<file path="src/rtl/ascon_out_serializer.sv">
// Output serializer for the Ascon-128a encrypt wrapper. It captures one
// 128-bit ciphertext block and one 128-bit tag, then streams them as WORD_W-bit
// words. Ciphertext words go first, then tag words, each MS word first.
module ascon_out_serializer #(
  parameter int unsigned WORD_W = 32
) (
  input  logic              CLK,
  input  logic              RST,
  input  logic              in_valid,
  output logic              in_ready,
  input  logic [127:0]      C_IN,
  input  logic [127:0]      T_IN,
  output logic [WORD_W-1:0] out_data,
  output logic              out_valid,
  input  logic              out_ready,
  output logic              out_is_tag,
  output logic              out_last,
  output logic              busy,
  output logic [15:0]       frame_cnt
);

  localparam int unsigned NW = 128 / WORD_W;
  localparam int unsigned CW = (NW > 1) ? $clog2(NW) : 1;
  localparam logic [CW-1:0] LastIdx = CW'(NW - 1);

  localparam logic [1:0] StIdle  = 2'd0;
  localparam logic [1:0] StSendC = 2'd1;
  localparam logic [1:0] StSendT = 2'd2;

  if (!(WORD_W == 8 || WORD_W == 16 || WORD_W == 32 || WORD_W == 64 || WORD_W == 128))
  begin : g_bad_word_w
    $error("ascon_out_serializer: WORD_W must be 8, 16, 32, 64 or 128");
  end

  logic [1:0]     state_q, state_d;
  logic [255:0]   shreg_q, shreg_d;
  logic [CW-1:0]  cnt_q, cnt_d;
  logic           out_valid_q, out_valid_d;
  logic           out_is_tag_q, out_is_tag_d;
  logic           out_last_q, out_last_d;
  logic           busy_q, busy_d;
  logic [15:0]    frame_cnt_q, frame_cnt_d;

  logic capture;
  logic word_acc;
  logic cnt_at_last;

  // Ready in idle, or in the slot where the final tag word leaves this cycle.
  assign in_ready = !RST && ((state_q == StIdle) ||
                             ((state_q == StSendT) && out_last_q && out_ready));

  assign capture     = in_valid && in_ready;
  assign word_acc    = out_valid_q && out_ready;
  assign cnt_at_last = (cnt_q == LastIdx);

  // Next-state logic: load, shift on accept, field/frame transitions.
  always_comb begin
    state_d      = state_q;
    shreg_d      = shreg_q;
    cnt_d        = cnt_q;
    out_valid_d  = out_valid_q;
    out_is_tag_d = out_is_tag_q;
    out_last_d   = out_last_q;
    busy_d       = busy_q;
    frame_cnt_d  = frame_cnt_q;

    unique case (state_q)
      StIdle: begin
        if (capture) begin
          state_d      = StSendC;
          shreg_d      = {C_IN, T_IN};
          cnt_d        = '0;
          out_valid_d  = 1'b1;
          out_is_tag_d = 1'b0;
          out_last_d   = 1'b0;
          busy_d       = 1'b1;
        end
      end
      StSendC: begin
        if (word_acc) begin
          shreg_d = shreg_q << WORD_W;
          if (cnt_at_last) begin
            state_d      = StSendT;
            cnt_d        = '0;
            out_is_tag_d = 1'b1;
            // With a single word per field the first tag word is also the last.
            out_last_d   = (NW == 1);
          end else begin
            cnt_d = cnt_q + CW'(1);
          end
        end
      end
      StSendT: begin
        if (word_acc) begin
          shreg_d = shreg_q << WORD_W;
          if (cnt_at_last) begin
            frame_cnt_d = frame_cnt_q + 16'd1;
            cnt_d       = '0;
            out_last_d  = 1'b0;
            if (capture) begin
              state_d      = StSendC;
              shreg_d      = {C_IN, T_IN};
              out_is_tag_d = 1'b0;
            end else begin
              state_d      = StIdle;
              out_valid_d  = 1'b0;
              out_is_tag_d = 1'b0;
              busy_d       = 1'b0;
            end
          end else begin
            cnt_d      = cnt_q + CW'(1);
            out_last_d = ((cnt_q + CW'(1)) == LastIdx);
          end
        end
      end
      default: begin
        state_d = StIdle;
      end
    endcase
  end

  // State registers with asynchronous active-high reset.
  always_ff @(posedge CLK or posedge RST) begin
    if (RST) begin
      state_q      <= StIdle;
      shreg_q      <= '0;
      cnt_q        <= '0;
      out_valid_q  <= 1'b0;
      out_is_tag_q <= 1'b0;
      out_last_q   <= 1'b0;
      busy_q       <= 1'b0;
      frame_cnt_q  <= '0;
    end else begin
      state_q      <= state_d;
      shreg_q      <= shreg_d;
      cnt_q        <= cnt_d;
      out_valid_q  <= out_valid_d;
      out_is_tag_q <= out_is_tag_d;
      out_last_q   <= out_last_d;
      busy_q       <= busy_d;
      frame_cnt_q  <= frame_cnt_d;
    end
  end

  assign out_data   = shreg_q[255 -: WORD_W];
  assign out_valid  = out_valid_q;
  assign out_is_tag = out_is_tag_q;
  assign out_last   = out_last_q;
  assign busy       = busy_q;
  assign frame_cnt  = frame_cnt_q;

endmodule

</file>
<file path="config.mk">
export PLATFORM = ihp-sg13g2
export DESIGN_NAME = ascon_out_serializer
export DESIGN_NICKNAME = d
export VERILOG_FILES = /design/src/rtl/ascon_out_serializer.sv
export SDC_FILE = /design/constraint.sdc
export NUM_CORES = 1
export LEC_CHECK = 0
export BUFFER_PORTS_ARGS = -buffer_cell sg13g2_buf_4
export CORE_MARGIN = 35
export CORE_UTILIZATION = 50
export DETAILED_ROUTE_END_ITERATION = 8
export HOLD_SLACK_MARGIN = 0.02
export PLACE_DENSITY = 0.8
export SYNTH_ARGS = -nofsm -noshare
export SYNTH_HDL_FRONTEND = slang
export SYNTH_SLANG_ARGS = --single-unit
</file>
<file path="constraint.sdc">
create_clock -name CLK -period 11.1 [get_ports CLK]
set_input_delay 0.555 -clock CLK [delete_from_list [all_inputs] [get_ports CLK]]
set_output_delay 0.555 -clock CLK [all_outputs]
set_load 0.02 [all_outputs]
</file>
==> metrics.md, run 1 <==
| Metric | Value |
|---|---|
| Hold WC Path Type | `flop to flop` |
| Period utilization | `0.237` |
| PostCTS Resize Cnt | `0` |
| CP max stage delay | `~0.37 ns` |
| # diodes | `0` |
| Nets | `2521` |
| Mean routed wirelength per cell | `33.0 um` |
| Routed Wire Length | `74800 um` |
| Crit path max fanout | `8` |
| Most used cell, CP | `buf_1` |
| Crit path time final | `2.63 ns` |
| Syn avg cell area | `between 15 and 20 um^2` |
| Most used DFF post-synth | `dfrbpq_1` |
| Crit start category | `input pin` |
| GPL Wtd Cong | `just under 0.6` |
| Ports | `about 310` |
| Post-CTS Setup Inserts | `0` |
| Slowest stage cell, crit path | `nor4_2` |
| Post-DP HPWL | `slightly above 60000 um` |
| Setup WS post-layout | `around 8.5 ns` |
| Setup violators final | `0` |
| Die area | `between 90000 and 100000 um^2` |
| Required time of the critical path | `11.27 ns` |
| YS warnings | `1` |
| VDD IR-drop max | `between 4 and 5 mV` |
| Port-buffer cells | `~310` |
| Synth-to-Final Area Change | `23.6%` |
| Rel. slew slack | `0.844` |
| Clk slew on worst S/H paths | `approximately 0.03 ns` |
| Total power | `between 4 and 5 mW` |
| Vias per cell | `6.68` |
| Initial DRT Pass Iterations | `5` |
| Internal power | `about 3.2 mW` |
| Clk network pwr share | `0.194` |
| Worst Path Arrival | `2.80 ns` |
| Worst Tran Pin Value | `approximately 0.39 ns` |
| Worst-path cell chain | `buf_4, nand2b_2, nor4_2, buf_1, buf_1, buf_1, buf_1, buf_1, buf_1, buf_1, o21ai_1, a22oi_1` |
| Initial Utilization | `0.509` |
| WHS | `~0.29 ns` |
| Largest net degree at the start of global routing | `9` |
| Antenna viol nets, final | `0` |
| DR DRC count | `0` |
| Die Y | `~300 um` |
| Seq cells post-synth | `between 200 and 300` |
| Layout fillers | `2702` |
| MaxCap Viol Count | `0` |
| Num CTS Buffers | `44` |
| CTS Buffer Depth | `3` |
| PwrDens | `about 130 nW/um^2` |
| Pins Over Slew Limit | `0` |
| Part of the power in registers | `0.455` |
| Post-synthesis sequential area ratio | `0.496` |
| Synth Instances | `roughly 1.8k` |
| Max-fanout violation count | `0` |
| Metal4 wire len | `around 4000 um` |
| Metal3 wire length | `~35000 um` |
| Library cells used by synthesis | `29` |
| Switching part of the total power | `0.307` |
| Fmax | `around 380 MHz` |
| Combinational Power Share | `0.351` |
| Tapcell count | `0` |
| Vias in the first global route | `about 15k` |
| Worst-skew pair later-pin latency | `slightly above 0.3 ns` |
| Row cnt | `61` |
| First-pass GRT wire length | `roughly 110000 um` |
| CTS tree | `done` |
| H-tree Lvls | `3` |
| Grt total ovfl | `0` |
| RSZ-0062 raised after global routing | `no` |
| Worst slack, placed | `a little over 8 ns` |
| CTS root buffer | `buf_8` |
| Initial antenna violation count | `0` |
| Clock Skew | `between 0.009 and 0.01 ns` |
| Total global-route track usage | `0.101` |
| Fin util | `0.630` |
| Fraction of layout cells with a size suffix above 1 | `0.162` |
| DR iter-0 viols | `1242` |
| Hold Fails Final Rpt | `0` |
| Status | `finished, final reports clean` |
| Core Area | `between 50000 and 60000 um^2` |
| Die Wd | `around 300 um` |
| Syn nets | `2081` |
| Mapped Area | `27600 um^2` |
| Via count | `around 15k` |
| Cts hold-fix bufs | `0` |
| LEAKAGE | `1520 nW` |
| CP endpoint kind | `flop` |
| Final TNS setup | `0 ns` |
| Psw | `around 1.4 mW` |
| Critical path class | `input pin to flop` |
| Clk sinks | `279` |
| Routed Metal2 length | `~36000 um` |
## path summary, 6_finish.rpt
path | from | to | slack (ns) | depth (start not counted)
setup / recovery | RST | shreg_q[150] | 8.47 | 12
hold / removal | shreg_q[26] | shreg_q[26] | 0.29 | 2
setup reg to reg | state_q[0] | shreg_q[191] | 8.54 | 14
hold reg to reg | shreg_q[26] | shreg_q[26] | 0.29 | 2
max in group asynchronous | RST | shreg_q[164] | 9.03 | 8
min in group asynchronous | RST | cnt_q[0] | 0.58 | 2
## power groups by stage
stage	clock network, mW	logic, mW	registers [mW]
final	0.884	1.60	2.07
after global routing	0.920	1.77	2.10
after CTS	0.885	1.58	2.07
after detailed placement	0	1.56	2.09
after global placement	0	1.51	2.07
after floorplan	0	1.16	2.08
## kinds of logic (layout without fill, tap and decap cells)
kind of cell	count (synthesis)	in the layout	share of synthesized area
flops	279	279	0.496
compound gates	723	723	0.268
buf+inv	491	935	0.135
simple gates	310	310	0.0914
xor+xnor	18	18	0.00948
## synth_stat cells, types with 2 or more instances
| cell type | number | area share |
|---|---|---|
| xor2_1 | 3 | 0.0016 |
| and4_1 | 3 | 0.0016 |
| nand2_1 | 15 | 0.0040 |
| xnor2_1 | 15 | 0.0079 |
| a22oi_1 | 452 | 0.18 |
| buf_1 | 101 | 0.027 |
| nor2b_1 | 4 | 0.0013 |
| nor2_1 | 196 | 0.052 |
| inv_1 | 262 | 0.052 |
| nor4_2 | 2 | 0.0016 |
| buf_2 | 91 | 0.030 |
| nand4_1 | 6 | 0.0024 |
| and2_1 | 37 | 0.012 |
| buf_4 | 14 | 0.0074 |
| buf_8 | 23 | 0.020 |
| dfrbpq_1 | 279 | 0.50 |
| nand2b_2 | 2 | 0.0011 |
| nand3_1 | 37 | 0.012 |
| a21oi_1 | 6 | 0.0020 |
| a221oi_1 | 3 | 0.0016 |
| o21ai_1 | 262 | 0.086 |
## critical path: cells and delay by family
family | cells | cell delay (ns)
and+or+nand+nor | 2 | 0.51
AOI/OAI and AO/OA | 2 | 0.21
buffers and inverters | 8 | 1.52
## state kept, by name, indices dropped and copies added, names as in the netlist
name / count
state_q: 2
busy: 1
out_last: 1
cnt_q: 2
frame_cnt: 16
shreg_q: 256
out_is_tag: 1
## area by class of cell
| type | count | area [um^2] | share of cell area |
|---|---|---|---|
| Clock buffer | 49 | 2030 | 0.0595 |
| Clock inverter | 1 | 5.44 | 0.000160 |
| Inverter | 262 | 1430 | 0.0418 |
| Multi-Input combinational cell | 1051 | 10200 | 0.299 |
| Sequential cell | 279 | 13700 | 0.401 |
| Timing Repair Buffer | 623 | 6790 | 0.199 |
## layout by cell type (no fill, tap or decap), drive strengths merged, types with 15 or more instances in the layout
master,count
a22oi,452
and2,37
buf,672
dfrbpq,279
inv,263
nand2,15
nand3,37
nor2,196
o21ai,262
xnor2,15
## through the flow
stage,instance area (um^2),std cells
final,34100,2265
after global routing,34100,2265
after global placement,32100,2215
after CTS,34100,2265
after floorplan,27600,1821
after detailed placement,32100,2215
## metal layers
layer / up-vias / part of all wire / GRT usage
Metal4: 6 / 0.053 / 0.00472
Metal5: - / 0.00033 / 0
Metal2: 7083 / 0.48 / 0.238
Metal3: 584 / 0.47 / 0.169
Metal1: 7450 / - / -
(Power assumes the default switching activity.)
==> inputs of run 2 (changes only) <==
--- a/config.mk
+++ b/config.mk
@@ -10,7 +10,7 @@
 export CORE_UTILIZATION = 50
 export DETAILED_ROUTE_END_ITERATION = 8
 export HOLD_SLACK_MARGIN = 0.02
-export PLACE_DENSITY = 0.8
+export PLACE_DENSITY = 0.83
 export SYNTH_ARGS = -nofsm -noshare
 export SYNTH_HDL_FRONTEND = slang
 export SYNTH_SLANG_ARGS = --single-unit
==> constraint.sdc (replaced) <==
create_clock -name CLK -period 2.2 [get_ports CLK]
set_input_delay 0.11 -clock CLK [delete_from_list [all_inputs] [get_ports CLK]]
set_output_delay 0.11 -clock CLK [all_outputs]
set_load 0.02 [all_outputs]
==> metrics.md, run 2 (synthesis results as in run 1) <==
| Metric | Value |
|---|---|
| CP max stage delay | `0.49 ns (+0.12 ns)` |
| Setup crit end | `shreg_q[211]` |
| Largest register FFs | `256 (unchanged)` |
| Die area | `92900 um^2 (unchanged)` |
| GPL Wtd Cong | `0.593 (+0.30%)` |
| Fraction of layout cells with a size suffix above 1 | `0.157 (-0.00482)` |
| Final TNS setup | `0 ns (unchanged)` |
| R2R Path Start | `state_q[0]` |
| Metal3 wire length | `37300 um (+6.8%)` |
| Post-DP HPWL | `64000 um (+3.3%)` |
| Initial antenna violation count | `0 (unchanged)` |
| Required time of the critical path | `2.37 ns (-8.90 ns)` |
| # diodes | `0 (unchanged)` |
| CTS tree | `done` |
| Worst Path Arrival | `2.11 ns (-0.69 ns)` |
| VDD IR-drop max | `13.0 mV (+210%)` |
| Max-fanout violation count | `0 (unchanged)` |
| PostCTS Resize Cnt | `0 (unchanged)` |
| Crit path time final | `~1.9 ns` |
| Most frequent cells in the layout | `452 x a22oi_1, 314 x buf_4, 312 x buf_1` |
| Crit start category | `input pin` |
| Routed Metal2 length | `45500 um (+27%)` |
| Clock Skew | `0.00941 ns (+0.000203 ns)` |
| MaxCap Viol Count | `0 (unchanged)` |
| Worst-path cell chain | `dlygate4sd3_1, buf_4, nand2b_2, nor4_2, buf_2, buf_4, buf_1, o21ai_1, a22oi_1` |
| Total global-route track usage | `0.124 (+0.0233)` |
| Metal4 wire len | `9640 um (+140%)` |
| Slowest stage cell, crit path | `nor4_2` |
| Worst setup path start | `RST` |
| Antenna viol nets, final | `0 (unchanged)` |
| R2R setup slack | `0.29 ns (-8.25 ns)` |
| RR Endpoint | `shreg_q[31]` |
| Largest net degree at the start of global routing | `9 (unchanged)` |
| Worst Tran Pin Value | `0.553 ns (+0.163 ns)` |
| CP bufs+invs | `5 (-3)` |
| Reg area | `13700 um^2 (unchanged)` |
| Design area | `38700 um^2 (+13%)` |
| Nets | `2813 (+12%)` |
| Die Wd | `305 um (unchanged)` |
| Clk slew on worst S/H paths | `0.03 ns (about the same)` |
| Core Area | `54100 um^2 (unchanged)` |
| Setup violators final | `0 (unchanged)` |
| DR DRC count | `0 (unchanged)` |
| Grt total ovfl | `0 (unchanged)` |
| Multi-input gate area | `10200 um^2 (unchanged)` |
| Crit path max fanout | `8 (unchanged)` |
| Status | `finished, final reports clean` |
| R2R depth | `9 (-5)` |
| Routed Wire Length | `92600 um (+24%)` |
| PwrDens | `623 nW/um^2 (+370%)` |
| Most used cell, CP | `buf_4` |
| Initial DRT Pass Iterations | `5 (unchanged)` |
| Worst path top cell family by delay | `buffers and inverters` |
| Die Y | `305 um (unchanged)` |
| Row cnt | `61 (unchanged)` |
| H-tree Lvls | `3 (unchanged)` |
| Stages on worst setup path | `9 (-3)` |
| Period utilization | `0.881` |
| Layout fillers | `2204 (-18%)` |
| First-pass GRT wire length | `133000 um (+21%)` |
| Critical path class | `input pin to flop` |
| Tapcell count | `0 (unchanged)` |
| Hold Fails Final Rpt | `0 (unchanged)` |
| RSZ-0062 raised after global routing | `no` |
| CP endpoint kind | `flop` |
| DR iter-0 viols | `1927 (+55%)` |
| Vias per cell | `6.97 (+4.3%)` |
| CTS root buffer | `buf_8` |
| LEAKAGE | `1370 nW (-9.9%)` |
| Commonest non-fill, non-tap cell in the layout | `a22oi_1` |
| Vias in the first global route | `16.6k (+11%)` |
| Largest Register | `shreg_q` |
| Num CTS Buffers | `44 (unchanged)` |
| Fmax | `around 520 MHz` |
| Rel. slew slack | `0.780 (-0.0649)` |
| Mean routed wirelength per cell | `36.2 um (+9.7%)` |
| Pins Over Slew Limit | `0 (unchanged)` |
| Worst-skew pair later-pin latency | `0.31 ns (about the same)` |
| Clk sinks | `279 (unchanged)` |
| Placement-stage cell area | `32400 um^2 (+1.2%)` |
| Via count | `17.8k (+18%)` |
| Initial Utilization | `0.509 (unchanged)` |
| Ports | `313 (unchanged)` |
| CTS Buffer Depth | `3 (unchanged)` |
| Synth-to-Final Area Change | `40.3%` |
| Hold WC Path Type | `input pin to flop` |
| Port-buffer cells | `312 (unchanged)` |
-- run 2: cell count changes in the layout (fill, tap and decap cells not counted) --
cell	delta
buf_1	+1
dlygate4sd3_1	+257
buf_4	+2
inv_1	-1
buf_2	+28
buf_8	+4
inv_4	+1
-- run 2: layout make-up --
cell class | count | area share
clock buffer | 49 | 0.0524
sequential | 279 | 0.353
multi-input combinational | 1051 | 0.263
inverter | 262 | 0.0370
timing repair buffer | 915 | 0.294
clock inverter | 1 | 0.000141
-- run 2: per-layer routing --
metal	track usage	up-vias	part of all wire
Metal2	0.324	8462	0.49
Metal3	0.176	1294	0.40
Metal1	-	8031	-
Metal4	0.0130	23	0.10
Metal5	0	-	0.0018
-- run 2: worst min path at each step --
stage                              from             to  slack (ns)  depth (start not counted)
after CTS                      T_IN[82]    shreg_q[82]        0.02                          3
final                          C_IN[11]   shreg_q[139]        0.04                          3
after floorplan               T_IN[100]   shreg_q[100]        0.22                          2
after global placement      shreg_q[14]    shreg_q[14]        0.28                          2
after detailed placement  frame_cnt[15]  frame_cnt[15]        0.28                          1
after global routing           T_IN[82]    shreg_q[82]        0.04                          3
-- run 2: what timing repair did --
action                    4_1_cts  5_1_grt
hold endpoints to repair      260        1
hold buffers                  256        1
setup buffers                   0        0
-- run 2: power by group --
group | switching (mW) | total [mW] | internal [mW]
Clock | 1.58 | 4.51 | 2.93
Sequential | 0.521 | 10.6 | 10.0
Combinational | 5.68 | 9.02 | 3.35
-- run 2: stage by stage --
step	total power, mW	utilization	hold WS (ns)	setup slack [ns]	instances
2_1_floorplan	16.3	-	0.220	0.661	1821
3_3_place_gp	18.3	0.599	0.276	0.391	2250
3_5_place_dp	18.7	0.599	0.278	0.363	2250
4_1_cts	23.5	0.714	0.0216	0.312	2556
5_1_grt	25.1	0.715	0.0414	0.132	2557
6_report	24.1	0.715	0.0413	0.263	2557
-- run 2: worst min-delay path, cell delays in order --
cell and delay [ns]:
buf_4 0.06, o21ai_1 0.06, a22oi_1 0.07
